--- src/rtl/mem_pkg.sv ---
// Shared definitions for the CPU-side block RAM initiator: size codes, FSM states,
// data width and the byte-lane mask helper.
package mem_pkg;

  localparam int DATA_W = 32;

  localparam logic [1:0] SZ_BYTE = 2'b00;
  localparam logic [1:0] SZ_HALF = 2'b01;
  localparam logic [1:0] SZ_WORD = 2'b10;
  localparam logic [1:0] SZ_BAD  = 2'b11;

  typedef enum logic [2:0] {
    ST_IDLE,
    ST_RD,
    ST_CAP,
    ST_RMW_WR,
    ST_RESP
  } state_t;

  // Lanes touched by an access; an illegal size touches nothing.
  function automatic logic [3:0] lane_mask(input logic [1:0] size, input logic [1:0] lo);
    logic [3:0] m;
    m = 4'b0000;
    case (size)
      SZ_BYTE: m = 4'b0001 << lo;
      SZ_HALF: m = 4'b0011 << lo;
      SZ_WORD: m = 4'b1111;
      default: m = 4'b0000;
    endcase
    return m;
  endfunction

endpackage

--- src/rtl/mem_port_master_if.sv ---
// Request/response handshake plus RAM port bundle between the CPU datapath,
// mem_port_master and the synchronous block RAM.
interface mem_port_master_if
  import mem_pkg::*;
#(
  parameter int ADDR_W = 10
);
  logic              req_valid;
  logic              req_ready;
  logic              req_we;
  logic [1:0]        req_size;
  logic              req_signed;
  logic [31:0]       req_addr;
  logic [DATA_W-1:0] req_wdata;
  logic              resp_valid;
  logic              resp_err;
  logic [DATA_W-1:0] resp_rdata;
  logic              ram_wea;
  logic [ADDR_W-1:0] ram_addra;
  logic [DATA_W-1:0] ram_dina;
  logic [DATA_W-1:0] ram_douta;

  modport master (
    input  req_valid, req_we, req_size, req_signed, req_addr, req_wdata, ram_douta,
    output req_ready, resp_valid, resp_err, resp_rdata, ram_wea, ram_addra, ram_dina
  );

  modport slave (
    output req_valid, req_we, req_size, req_signed, req_addr, req_wdata, ram_douta,
    input  req_ready, resp_valid, resp_err, resp_rdata, ram_wea, ram_addra, ram_dina
  );
endinterface

--- src/rtl/mem_lane_align.sv ---
// Combinational lane steering: byte mask, store merge into a read word, and load
// extraction with sign/zero extension.
module mem_lane_align
  import mem_pkg::*;
(
  input  logic [1:0]        size,
  input  logic [1:0]        lo,
  input  logic              is_signed,
  input  logic [DATA_W-1:0] wdata,
  input  logic [DATA_W-1:0] rdata,
  output logic [3:0]        mask,
  output logic [DATA_W-1:0] merged,
  output logic [DATA_W-1:0] load_data
);
  logic [4:0]        shamt;
  logic [DATA_W-1:0] wshift;
  logic [DATA_W-1:0] rshift;

  assign shamt  = {lo, 3'b000};
  assign wshift = wdata << shamt;
  assign rshift = rdata >> shamt;
  assign mask   = lane_mask(size, lo);

  generate
    for (genvar gi = 0; gi < 4; gi++) begin : g_lane
      assign merged[8*gi +: 8] = mask[gi] ? wshift[8*gi +: 8] : rdata[8*gi +: 8];
    end
  endgenerate

  always_comb begin
    load_data = rshift;
    case (size)
      SZ_BYTE: load_data = {{24{is_signed & rshift[7]}}, rshift[7:0]};
      SZ_HALF: load_data = {{16{is_signed & rshift[15]}}, rshift[15:0]};
      default: load_data = rshift;
    endcase
  end
endmodule

--- src/rtl/mem_port_master.sv ---
// Load/store initiator for the 32-bit block RAM: alignment checks, lane steering
// and read-modify-write for sub-word stores.
module mem_port_master
  import mem_pkg::*;
#(
  parameter int ADDR_W = 10
) (
  input  logic              clka,
  input  logic              rst_n,
  mem_port_master_if.master bus
);
  state_t            state_reg, state_next;
  logic              we_reg;
  logic              signed_reg;
  logic [1:0]        size_reg;
  logic [1:0]        lo_reg;
  logic [DATA_W-1:0] wdata_reg;
  logic [ADDR_W-1:0] addra_reg;
  logic [DATA_W-1:0] dina_reg;
  logic [DATA_W-1:0] rdata_reg;
  logic              err_reg;

  logic              accept;
  logic              misaligned;
  logic              out_of_range;
  logic              req_err;
  logic [3:0]        mask;
  logic [DATA_W-1:0] merged;
  logic [DATA_W-1:0] load_data;

  assign accept       = bus.req_valid && (state_reg == ST_IDLE);
  assign out_of_range = (bus.req_addr >> (ADDR_W + 2)) != '0;
  assign req_err      = (bus.req_size == SZ_BAD) || misaligned || out_of_range;

  always_comb begin
    misaligned = 1'b0;
    case (bus.req_size)
      SZ_HALF: misaligned = bus.req_addr[0];
      SZ_WORD: misaligned = |bus.req_addr[1:0];
      default: misaligned = 1'b0;
    endcase
  end

  mem_lane_align u_align (
    .size      (size_reg),
    .lo        (lo_reg),
    .is_signed (signed_reg),
    .wdata     (wdata_reg),
    .rdata     (bus.ram_douta),
    .mask      (mask),
    .merged    (merged),
    .load_data (load_data)
  );

  always_ff @(posedge clka or negedge rst_n) begin
    if (!rst_n) begin
      state_reg <= ST_IDLE;
    end else begin
      state_reg <= state_next;
    end
  end

  // Full-word stores need no read, so they reuse the write state directly.
  always_comb begin
    state_next = state_reg;
    case (state_reg)
      ST_IDLE: begin
        if (bus.req_valid) begin
          if (req_err)
            state_next = ST_RESP;
          else if (bus.req_we && (bus.req_size == SZ_WORD))
            state_next = ST_RMW_WR;
          else
            state_next = ST_RD;
        end
      end
      ST_RD:     state_next = ST_CAP;
      ST_CAP:    state_next = we_reg ? ST_RMW_WR : ST_RESP;
      ST_RMW_WR: state_next = ST_RESP;
      ST_RESP:   state_next = ST_IDLE;
      default:   state_next = ST_IDLE;
    endcase
  end

  always_ff @(posedge clka or negedge rst_n) begin
    if (!rst_n) begin
      we_reg     <= 1'b0;
      signed_reg <= 1'b0;
      size_reg   <= SZ_BYTE;
      lo_reg     <= 2'b00;
      wdata_reg  <= '0;
      addra_reg  <= '0;
      dina_reg   <= '0;
      rdata_reg  <= '0;
      err_reg    <= 1'b0;
    end else if (accept) begin
      we_reg     <= bus.req_we;
      signed_reg <= bus.req_signed;
      size_reg   <= bus.req_size;
      lo_reg     <= bus.req_addr[1:0];
      wdata_reg  <= bus.req_wdata;
      addra_reg  <= bus.req_addr[ADDR_W+1:2];
      err_reg    <= req_err;
      rdata_reg  <= '0;
      if (bus.req_we)
        dina_reg <= bus.req_wdata;
    end else if (state_reg == ST_CAP) begin
      if (we_reg)
        dina_reg <= merged;
      else
        rdata_reg <= load_data;
    end
  end

  assign bus.req_ready  = (state_reg == ST_IDLE);
  assign bus.resp_valid = (state_reg == ST_RESP);
  assign bus.resp_err   = (state_reg == ST_RESP) && err_reg;
  assign bus.resp_rdata = rdata_reg;
  assign bus.ram_wea    = (state_reg == ST_RMW_WR);
  assign bus.ram_addra  = addra_reg;
  assign bus.ram_dina   = dina_reg;
endmodule
--- src/flat_wrapper.sv ---
// flat-port wrapper written by rule: the top's interface ports become plain ports
module mem_port_master_flat import mem_pkg::*;
#(
  parameter int ADDR_W = 10
)
  (clka, rst_n, bus_req_valid, bus_req_we, bus_req_size, bus_req_signed, bus_req_addr, bus_req_wdata, bus_ram_douta, bus_req_ready, bus_resp_valid, bus_resp_err, bus_resp_rdata, bus_ram_wea, bus_ram_addra, bus_ram_dina);
  mem_port_master_if #(.ADDR_W(ADDR_W)) bus_i ();
  input  logic clka;
  input  logic rst_n;
  input wire logic [$bits(bus_i.req_valid)-1:0] bus_req_valid;
  input wire logic [$bits(bus_i.req_we)-1:0] bus_req_we;
  input wire logic [$bits(bus_i.req_size)-1:0] bus_req_size;
  input wire logic [$bits(bus_i.req_signed)-1:0] bus_req_signed;
  input wire logic [$bits(bus_i.req_addr)-1:0] bus_req_addr;
  input wire logic [$bits(bus_i.req_wdata)-1:0] bus_req_wdata;
  input wire logic [$bits(bus_i.ram_douta)-1:0] bus_ram_douta;
  output wire logic [$bits(bus_i.req_ready)-1:0] bus_req_ready;
  output wire logic [$bits(bus_i.resp_valid)-1:0] bus_resp_valid;
  output wire logic [$bits(bus_i.resp_err)-1:0] bus_resp_err;
  output wire logic [$bits(bus_i.resp_rdata)-1:0] bus_resp_rdata;
  output wire logic [$bits(bus_i.ram_wea)-1:0] bus_ram_wea;
  output wire logic [$bits(bus_i.ram_addra)-1:0] bus_ram_addra;
  output wire logic [$bits(bus_i.ram_dina)-1:0] bus_ram_dina;
  assign bus_i.req_valid = bus_req_valid;
  assign bus_i.req_we = bus_req_we;
  assign bus_i.req_size = bus_req_size;
  assign bus_i.req_signed = bus_req_signed;
  assign bus_i.req_addr = bus_req_addr;
  assign bus_i.req_wdata = bus_req_wdata;
  assign bus_i.ram_douta = bus_ram_douta;
  assign bus_req_ready = bus_i.req_ready;
  assign bus_resp_valid = bus_i.resp_valid;
  assign bus_resp_err = bus_i.resp_err;
  assign bus_resp_rdata = bus_i.resp_rdata;
  assign bus_ram_wea = bus_i.ram_wea;
  assign bus_ram_addra = bus_i.ram_addra;
  assign bus_ram_dina = bus_i.ram_dina;
  mem_port_master #(.ADDR_W(ADDR_W)) u_core (.clka(clka), .rst_n(rst_n), .bus(bus_i));
endmodule
--- config.mk ---
export PLATFORM = asap7
export DESIGN_NAME = mem_port_master_flat
export DESIGN_NICKNAME = d
export VERILOG_FILES = /design/src/rtl/mem_pkg.sv /design/src/rtl/mem_port_master_if.sv /design/src/rtl/mem_lane_align.sv /design/src/rtl/mem_port_master.sv /design/src/flat_wrapper.sv
export SDC_FILE = /design/constraint.sdc
export NUM_CORES = 1
export LEC_CHECK = 0
export BUFFER_PORTS_ARGS = -buffer_cell BUFx2_ASAP7_75t_R
export CAP_MARGIN = 15
export CORE_MARGIN = 1.5
export CORE_UTILIZATION = 35
export CORNER = WC
export DETAILED_ROUTE_END_ITERATION = 8
export GPL_TIMING_DRIVEN = 0
export SLEW_MARGIN = 30
export SYNTH_ARGS = -nofsm -noshare
export SYNTH_HDL_FRONTEND = slang
export SYNTH_SLANG_ARGS = --single-unit
--- constraint.sdc ---
# times in ps, capacitances in fF
create_clock -name clka -period 597 [get_ports clka]
set_clock_uncertainty 20 [all_clocks]
set_input_delay 59.7 -clock clka [delete_from_list [all_inputs] [get_ports clka]]
set_output_delay 59.7 -clock clka [all_outputs]
set_load 1 [all_outputs]
==> out/qor.csv, run 1 <==
stage;metric;value;unit
die;die_h;20.0;um
min_path;min-delay-start;bus_req_wdata[30];
synth;synth_comb_area_leader;compound AO/OA/AOI/OAI gates;
timing;fin_crit_sh;86.9;%
clocking;numCtsBuffers;17;
route;routed_via_density;6.93;
synth;synth-compound-area-share;28.9;%
timing;maxSlewViolCount;0;
critical_path;cp-start-kind;flip-flop;
final_layout;area_delta_synth_final;37.6;%
outcome;status;finished, final reports clean;
final_layout;final_common_cell;BUFx2;
route;wl;3.27;mm
min_path;hold_path_class;input pin to flip-flop;
final_layout;final_cell_mix;367 x BUFx2, 116 x DFFASRHQNx1, 116 x TIEHIx1;
timing;hold_viol;0;
critical_path;critPathArrivalTime;439;ps
clocking;clock_tree.root_cell;BUFx4;
final_layout;drive_above_1_share;44.8;%
synth;syn-cell-area;101;um2
clocking;htreeDepth;4;
clocking;cts_tree;done;
synth;yosys_register_bits;116;
clocking;clkSlewWorstSetupHoldPaths;22;ps
final_layout;finalNonFillerCells;1349;
critical_path;required;517;ps
place;dp_hpwl;2.53;mm
global_routing;grt_usage;9.66;%
clocking;cts-resized-gates;0;
clocking;cts_setup_buffers;0;
global_routing;use_m4;2.47;%
die;core_area;284;um2
flow_run;cap_viol_max_count;0;
clocking;postCtsHoldBufs;128;
place;port_buffers;180;
final_layout;utilization;48.9;%
timing;period_minus_slack;519;ps
route;vias;9349;
final_layout;final_area;139;um2
route;ant_nets;0;
route;wl_per_cell;2.42;um
final_layout;nets;1315;
timing;max_slew.worst_pin.slew;164;ps
power_and_ir_drop;power.density;4080;mW/mm2
global_routing;busiest_layer;M2;
timing;setup_viol;0;
timing;maxSlewHeadroom;48.9;%
power_and_ir_drop;vdd_drop_max;1730;uV
global_routing;grt_start_max_net_pins;45;
critical_path;crit_path_max_fanout;10;
synth;yosysWarningCount;1;
synth;syn-mean-instance-area;0.133;um2
synth;synthSimpleGateAreaFrac;18.3;%
synth;synthCells;759;
place;post_dp_cell_area;124;um2
place;dpl.cell_count;1180;
synth;synth-xor-area-share;0;%
global_routing;use_m3;18.8;%
timing;setup_tns;0;ps
route;drt_pre_antenna_iters;4;
global_routing;gr-usage-m2;22.6;%
die;ios;181;
timing;rsz0062_at_grt;no;
route;drt_iter0_markers;276;
synth;synthDistinctLibCells;31;
power_and_ir_drop;power.leakage;1450;nW
clocking;clockBufferDepth;2;
critical_path;end_kind;output port;
die;die_w;20.0;um
critical_path;r2r_start;u_core.state_reg[1];
global_routing;grt_overflow_total;0;
route;drc;0;
power_and_ir_drop;total_power;0.567;mW
final_layout;diodes;0;
global_routing;grt_first_pass_wirelength;4.85;mm
timing;max_freq;1930;MHz
die;rows;62;
clocking;insertion_delay;125;ps
die;start_util;35.5;%
critical_path;critPathLaunch;u_core.state_reg[0];
synth;synth_fa_ha_area_share;0;%
critical_path;path_class;flip-flop to output port;
clocking;clock-sinks;116;
die;die-area;399;um2
place;gp_congestion;0.578;
global_routing;grt_pass1_vias;8478;
synth;seq_area_frac_synth;43.6;%
-- kinds of logic (layout without fill, tap and decap cells) --
kind of cell           count (synthesis)  after routing
AOI/OAI and AO/OA                    273            273
buffers and inverters                164            515
other                                  1            116
DFF                                  116            116
and+or+nand+nor                      205            205
-- worst max-delay path, cell delays in order, from the launching register on --
cell	delay [ps]
DFFASRHQNx1	117
AND3x1	58
BUFx3	42
BUFx2	55
BUFx2	41
-- metal layers --
layer / wire length, um / up-vias
M7: 0 / -
M6: 4 / 0
M5: 150 / 4
M4: 351 / 145
M3: 1540 / 715
M2: 1220 / 5063
M1: - / 3422
-- power breakdown --
group	switching, mW	internal [mW]	leakage [nW]
clock	0.0769	0.134	106
combinational	0.0940	0.0940	1100
sequential	0.0114	0.155	252
total	0.182	0.383	1450
-- metrics by stage --
stage                     hold slack, ps  setup slack, ps
after global placement              72.3             91.3
after detailed placement            52.0             87.0
final                               3.36             78.4
after CTS                         0.0833             82.1
after floorplan                     11.5              124
after global routing               0.673             61.1
-- area by class of cell --
cell class / instances / area, um2
Buffer: 60 / 4.68
Clock buffer: 27 / 4.93
Clock inverter: 5 / 0.408
Fill cell: 1577 / 145
Inverter: 104 / 4.55
Multi-Input combinational cell: 478 / 47.6
Sequential cell: 116 / 44.0
Tap cell: 124 / 3.62
Tie cell: 116 / 5.07
Timing Repair Buffer: 319 / 24.0
-- worst paths after layout --
kind	cells after the start	to	slack [ps]
worst max register to register	9	u_core.bus.ram_dina[12]	79
worst max-delay path	4	bus_req_ready	78
min in group asynchronous	5	u_core.wdata_reg[5]	13
worst min-delay path	4	u_core.wdata_reg[30]	3
max in group asynchronous	6	u_core.bus.resp_rdata[29]	449
worst min register to register	1	u_core.wdata_reg[3]	73
-- cells in the mapped netlist, drive strengths merged --
cell type  instances  area (um2)
AND5               1       0.117
AND2              41        3.59
NAND2             47        4.17
AO21             116        10.2
INV              104        4.55
OA22               9        1.31
OA211             24        2.80
TIEHI              1      0.0437
AOI21              4       0.467
AND3              51        4.46
OAI21             16        1.87
DFFASRHQN        116        44.0
AO32               8       0.933
AOI211             1       0.175
OA21              51        5.21
OR4               15        1.53
AND4              11        1.12
AO211              1       0.233
BUF               60        4.68
OR2               10       0.875
AO221             24        3.50
AO22              17        2.23
NOR3               1       0.160
NOR2              17        1.49
OR3               11       0.962
OAI22              2       0.292
(Power assumes the default switching activity.)
==> run 2, diff against run 1 <==
--- a/config.mk
+++ b/config.mk
@@ -5,7 +5,7 @@
 export SDC_FILE = /design/constraint.sdc
 export NUM_CORES = 1
 export LEC_CHECK = 0
-export BUFFER_PORTS_ARGS = -buffer_cell BUFx2_ASAP7_75t_R
+export BUFFER_PORTS_ARGS = -buffer_cell BUFx4_ASAP7_75t_R
 export CAP_MARGIN = 15
 export CORE_MARGIN = 1.5
 export CORE_UTILIZATION = 35
==> out/qor.csv, run 2 (same netlist as run 1, synthesis figures left out) <==
stage;metric;value;unit
timing;setup_viol;0;
power_and_ir_drop;vdd_drop_max;1670;uV
critical_path;r2r_end;u_core.bus.resp_rdata[23];
route;wl;3.25;mm
power_and_ir_drop;p_switching;0.181;mW
global_routing;grt_overflow_total;0;
critical_path;path_buf_inv;3;
global_routing;grt_start_max_net_pins;50;
critical_path;end_kind;output port;
clocking;htreeDepth;4;
timing;maxSlewHeadroom;51.5;%
outcome;status;finished, final reports clean;
critical_path;slowest_delay;116;ps
critical_path;path_class;flip-flop to output port;
final_layout;drive_above_1_share;43.6;%
min_path;hold_path_class;input pin to flip-flop;
place;port_buffers;180;
timing;max_slew.worst_pin.slew;155;ps
critical_path;crit_family;buffers and inverters;
critical_path;worst_path_max_delay_cell;DFFASRHQNx1;
place;gp_congestion;0.572;
clocking;postCtsHoldBufs;99;
timing;max_freq;1900;MHz
route;routed_via_density;6.93;
timing;maxSlewViolCount;0;
clocking;clock_tree.root_cell;BUFx4;
critical_path;crit_path_max_fanout;10;
route;ant_nets;0;
die;die_w;20.0;um
critical_path;path_cells;AND3x1 -> BUFx3 -> BUFx2 -> BUFx4;
global_routing;grt_pass1_vias;8267;
place;preCtsSetupSlack;88.3;ps
timing;hold_viol;0;
die;die-area;399;um2
power_and_ir_drop;total_power;0.577;mW
power_and_ir_drop;pwr-share-clk;36.6;%
critical_path;r2r_setup_slack;81;ps
timing;rsz0062_at_grt;no;
min_path;hold-path-endpoint;u_core.wdata_reg[19];
clocking;insertion_delay;123;ps
final_layout;fillers;1584;
critical_path;r2r_start;u_core.lo_reg[0];
critical_path;reg2reg_depth;6;
power_and_ir_drop;seqPwrFrac;28.9;%
clocking;clock-sinks;116;
final_layout;area_delta_synth_final;41.0;%
clocking;cts-resized-gates;0;
route;wl_per_cell;2.46;um
route;drt_iter0_markers;241;
global_routing;grt_first_pass_wirelength;4.81;mm
timing;hold_slack;5.76;ps
critical_path;required;517;ps
critical_path;cp-start-kind;flip-flop;
final_layout;final_cell_mix;180 x BUFx4, 161 x BUFx2, 116 x DFFASRHQNx1, 116 x TIEHIx1, 115 x AO21x1;
timing;setup_tns;0;ps
route;drt_pre_antenna_iters;4;
clocking;clockBufferDepth;2;
flow_run;cap_viol_max_count;0;
timing;fin_crit_sh;88.2;%
die;die_h;20.0;um
die;ios;181;
clocking;cts_tree;done;
route;vias;9155;
final_layout;final_common_cell;BUFx4;
critical_path;critPathArrivalTime;447;ps
die;rows;62;
min_path;min_path_cells;4;
final_layout;seq_area;44.0;um2
clocking;cts_setup_buffers;0;
min_path;min-delay-start;bus_req_wdata[19];
final_layout;diodes;0;
timing;worst_slack;70.7;ps
power_and_ir_drop;power.leakage;1610;nW
power_and_ir_drop;p_sw_share;31.3;%
place;dp_hpwl;2.54;mm
power_and_ir_drop;cell_internal_pwr;0.394;mW
timing;period_minus_slack;526;ps
die;core_area;284;um2
die;start_util;35.5;%
clocking;clkSlewWorstSetupHoldPaths;22;ps
power_and_ir_drop;p_comb_share;34.5;%
power_and_ir_drop;power.density;4050;mW/mm2
final_layout;multi_input_area;47.6;um2
final_layout;nets;1289;
clocking;numCtsBuffers;17;
route;drc;0;
global_routing;grt_usage;9.59;%
-- run 2: changes by cell type in the layout (fill, tap and decap cells not counted), sizes merged --
cell / previous run / this run
BUF: 406 / 379
-- run 2: layout make-up --
| cell class | instances | area share [%] |
|---|---|---|
| timing repair buffer | 293 | 19.3 |
| tie | 116 | 3.57 |
| tap | 124 | 2.54 |
| clock buffer | 26 | 3.46 |
| buffer | 60 | 3.29 |
| clock inverter | 5 | 0.297 |
| multi-input combinational | 478 | 33.5 |
| inverter | 104 | 3.20 |
| sequential | 116 | 30.9 |
-- run 2: worst max path at each step --
stage                                   start                         to  slack [ps]  cells past startpoint
after floorplan              u_core.lo_reg[0]  u_core.bus.resp_rdata[21]         124                      6
after global placement       u_core.lo_reg[0]  u_core.bus.resp_rdata[28]          90                      6
after detailed placement     u_core.lo_reg[0]  u_core.bus.resp_rdata[24]          88                      6
after CTS                 u_core.state_reg[0]              bus_req_ready          71                      4
after global routing      u_core.state_reg[0]              bus_req_ready          52                      4
final                     u_core.state_reg[0]              bus_req_ready          71                      4
-- run 2: power groups by stage --
stage / Sequential, mW / Clock [mW] / Combinational, mW
finish: 0.167 / 0.211 / 0.199
global route: 0.168 / 0.220 / 0.207
CTS: 0.167 / 0.213 / 0.197
detailed placement: 0.170 / 0 / 0.187
global placement: 0.170 / 0 / 0.186
floorplan: 0.168 / 0 / 0.124
-- run 2: per-stage QoR --
| step | util (%) | instance area [um2] | instances |
|---|---|---|---|
| 3_3_place_gp | 45.1 | 128 | 1178 |
| 6_report | 50.1 | 142 | 1322 |
| 5_1_grt | 50.1 | 142 | 1322 |
| 3_5_place_dp | 45.4 | 129 | 1180 |
| 2_1_floorplan | - | 106 | 874 |
| 4_1_cts | 49.8 | 141 | 1310 |
-- run 2: layer usage --
metal  up-vias  routed length [um]  global-route usage (%)
M7           -                   0                       0
M6           0                   0                       0
M5           0                 139                    3.00
M4         149                 333                    2.89
M3         635                1550                    18.8
M2        5002                1220                    22.2
M1        3369                   -                       -
-- run 2: worst reg2reg max path: cells and delay by family, from the launching register on --
| kind | cells | stage delay, ps |
|---|---|---|
| buffers and inverters | 2 | 90 |
| AO/OA/AOI/OAI | 4 | 253 |
| flip-flops | 1 | 122 |
==> run 3, diff against run 2 <==
--- a/config.mk
+++ b/config.mk
@@ -12,6 +12,7 @@
 export CORNER = WC
 export DETAILED_ROUTE_END_ITERATION = 8
 export GPL_TIMING_DRIVEN = 0
+export PLACE_DENSITY = 0.69
 export SLEW_MARGIN = 30
 export SYNTH_ARGS = -nofsm -noshare
 export SYNTH_HDL_FRONTEND = slang
==> out/qor.csv, run 3 (same netlist as run 1, synthesis figures left out) <==
stage;metric;value;unit
outcome;status;finished, final reports clean;
place;dp_hpwl;2.50;mm
final_layout;fillers;1509;
critical_path;crit_path_max_fanout;10;
critical_path;required;517;ps
min_path;min-delay-start;bus_req_wdata[11];
die;ios;181;
route;routed_via_density;7.09;
die;rows;62;
timing;fin_crit_sh;88.2;%
final_layout;drive_above_1_share;43.8;%
timing;maxSlewViolCount;0;
route;drt_iter0_markers;261;
power_and_ir_drop;power.density;4010;mW/mm2
flow_run;cap_viol_max_count;0;
die;die-area;399;um2
clocking;clockBufferDepth;2;
timing;period_minus_slack;527;ps
final_layout;area_delta_synth_final;40.9;%
critical_path;critPathArrivalTime;447;ps
power_and_ir_drop;power.leakage;1600;nW
critical_path;end_kind;output port;
clocking;clock_tree.root_cell;BUFx4;
power_and_ir_drop;vdd_drop_max;1740;uV
clocking;numCtsBuffers;17;
clocking;cts-resized-gates;0;
final_layout;diodes;0;
route;wl_per_cell;2.44;um
global_routing;grt_usage;9.54;%
clocking;insertion_delay;126;ps
timing;worst_slack;70.2;ps
clocking;htreeDepth;4;
critical_path;path_cells;AND3x1 -> BUFx3 -> BUFx2 -> BUFx4;
route;drt_pre_antenna_iters;4;
timing;setup_tns;0;ps
route;wl_m2;1.12;mm
timing;max_freq;1900;MHz
clocking;clock-sinks;116;
timing;hold_slack;6.74;ps
critical_path;r2r_setup_slack;79;ps
min_path;min_path_cells;4;
die;die_w;20.0;um
route;vias;9412;
global_routing;grt_overflow_total;0;
die;start_util;35.5;%
critical_path;worst_path_max_delay_cell;DFFASRHQNx1;
critical_path;r2r_end;u_core.bus.resp_rdata[23];
timing;rsz0062_at_grt;no;
global_routing;grt_pass1_vias;8322;
route;drc;0;
final_layout;final_common_cell;BUFx4;
final_layout;final_cell_mix;180 x BUFx4, 163 x BUFx2, 116 x DFFASRHQNx1, 116 x TIEHIx1, 115 x AO21x1;
critical_path;slowest_delay;117;ps
critical_path;r2r_start;u_core.lo_reg[0];
min_path;hold_path_class;input pin to flip-flop;
timing;setup_viol;0;
clocking;clkSlewWorstSetupHoldPaths;23;ps
global_routing;grt_first_pass_wirelength;4.78;mm
route;wl_m3;1.55;mm
critical_path;cp-start-kind;flip-flop;
place;gp_congestion;0.585;
global_routing;grt_start_max_net_pins;43;
timing;maxSlewHeadroom;45.3;%
min_path;hold-path-endpoint;u_core.bus.ram_dina[11];
route;ant_nets;0;
die;die_h;20.0;um
route;wl;3.24;mm
place;preCtsSetupSlack;88.8;ps
critical_path;path_class;flip-flop to output port;
clocking;cts_tree;done;
route;m4_length;428;um
die;core_area;284;um2
place;port_buffers;180;
critical_path;reg2reg_depth;6;
timing;hold_viol;0;
final_layout;nets;1293;
timing;max_slew.worst_pin.slew;175;ps
==> run 3: cell count changes in the layout (fill, tap and decap cells not counted), sizes merged <==
cell and change:
INV +5
==> run 3: worst max-delay path: cells and delay by family, from the launching register on <==
kind | cells | cell delay [ps]
buffers and inverters | 3 | 144
DFF | 1 | 117
and+or+nand+nor | 1 | 59
==> run 3: what timing repair did <==
action	4_1_cts	5_1_grt
setup buffers	0	0
hold buffers	100	15
endpoints found under the hold margin	162	15
==> run 3: metrics by stage <==
step | std cells | power [mW] | util, % | cell area [um2]
6_report | 1327 | 0.571 | 50.1 | 142
4_1_cts | 1312 | 0.569 | 49.7 | 141
5_1_grt | 1327 | 0.589 | 50.1 | 142
2_1_floorplan | 874 | 0.292 | - | 106
3_5_place_dp | 1180 | 0.356 | 45.3 | 129
3_3_place_gp | 1178 | 0.354 | 45.1 | 128
==> run 3: routing by layer <==
metal | up-vias | part of all wire [%] | track usage [%]
M7 | - | 0 | 0
M6 | 0 | 0 | 0
M5 | 0 | 4.5 | 2.85
M4 | 131 | 13 | 3.62
M3 | 779 | 48 | 18.9
M2 | 5124 | 34 | 21.3
M1 | 3378 | - | -
==> run 3: worst max-delay path by stage <==
stage	from	to	slack [ps]	depth (start not counted)
after detailed placement	u_core.lo_reg[0]	u_core.bus.resp_rdata[24]	89	6
after floorplan	u_core.lo_reg[0]	u_core.bus.resp_rdata[21]	124	6
final	u_core.state_reg[0]	bus_req_ready	70	4
after global routing	u_core.state_reg[0]	bus_req_ready	57	4
after CTS	u_core.state_reg[0]	bus_req_ready	71	4
after global placement	u_core.lo_reg[0]	u_core.bus.resp_rdata[26]	95	6
==> run 3: final cells by class <==
class | count | area (um2) | area share, %
multi-input combinational | 478 | 47.6 | 33.5
timing repair buffer | 297 | 27.5 | 19.3
inverter | 104 | 4.55 | 3.20
tie | 116 | 5.07 | 3.57
buffer | 60 | 4.68 | 3.29
clock buffer | 22 | 4.33 | 3.05
clock inverter | 10 | 0.831 | 0.584
sequential | 116 | 44.0 | 30.9
tap | 124 | 3.62 | 2.54
==> run 3: where the power goes <==
part	switching, mW	leakage, nW	internal [mW]
registers	0.0114	252	0.155
clock network	0.0814	102	0.124
logic	0.0932	1250	0.104
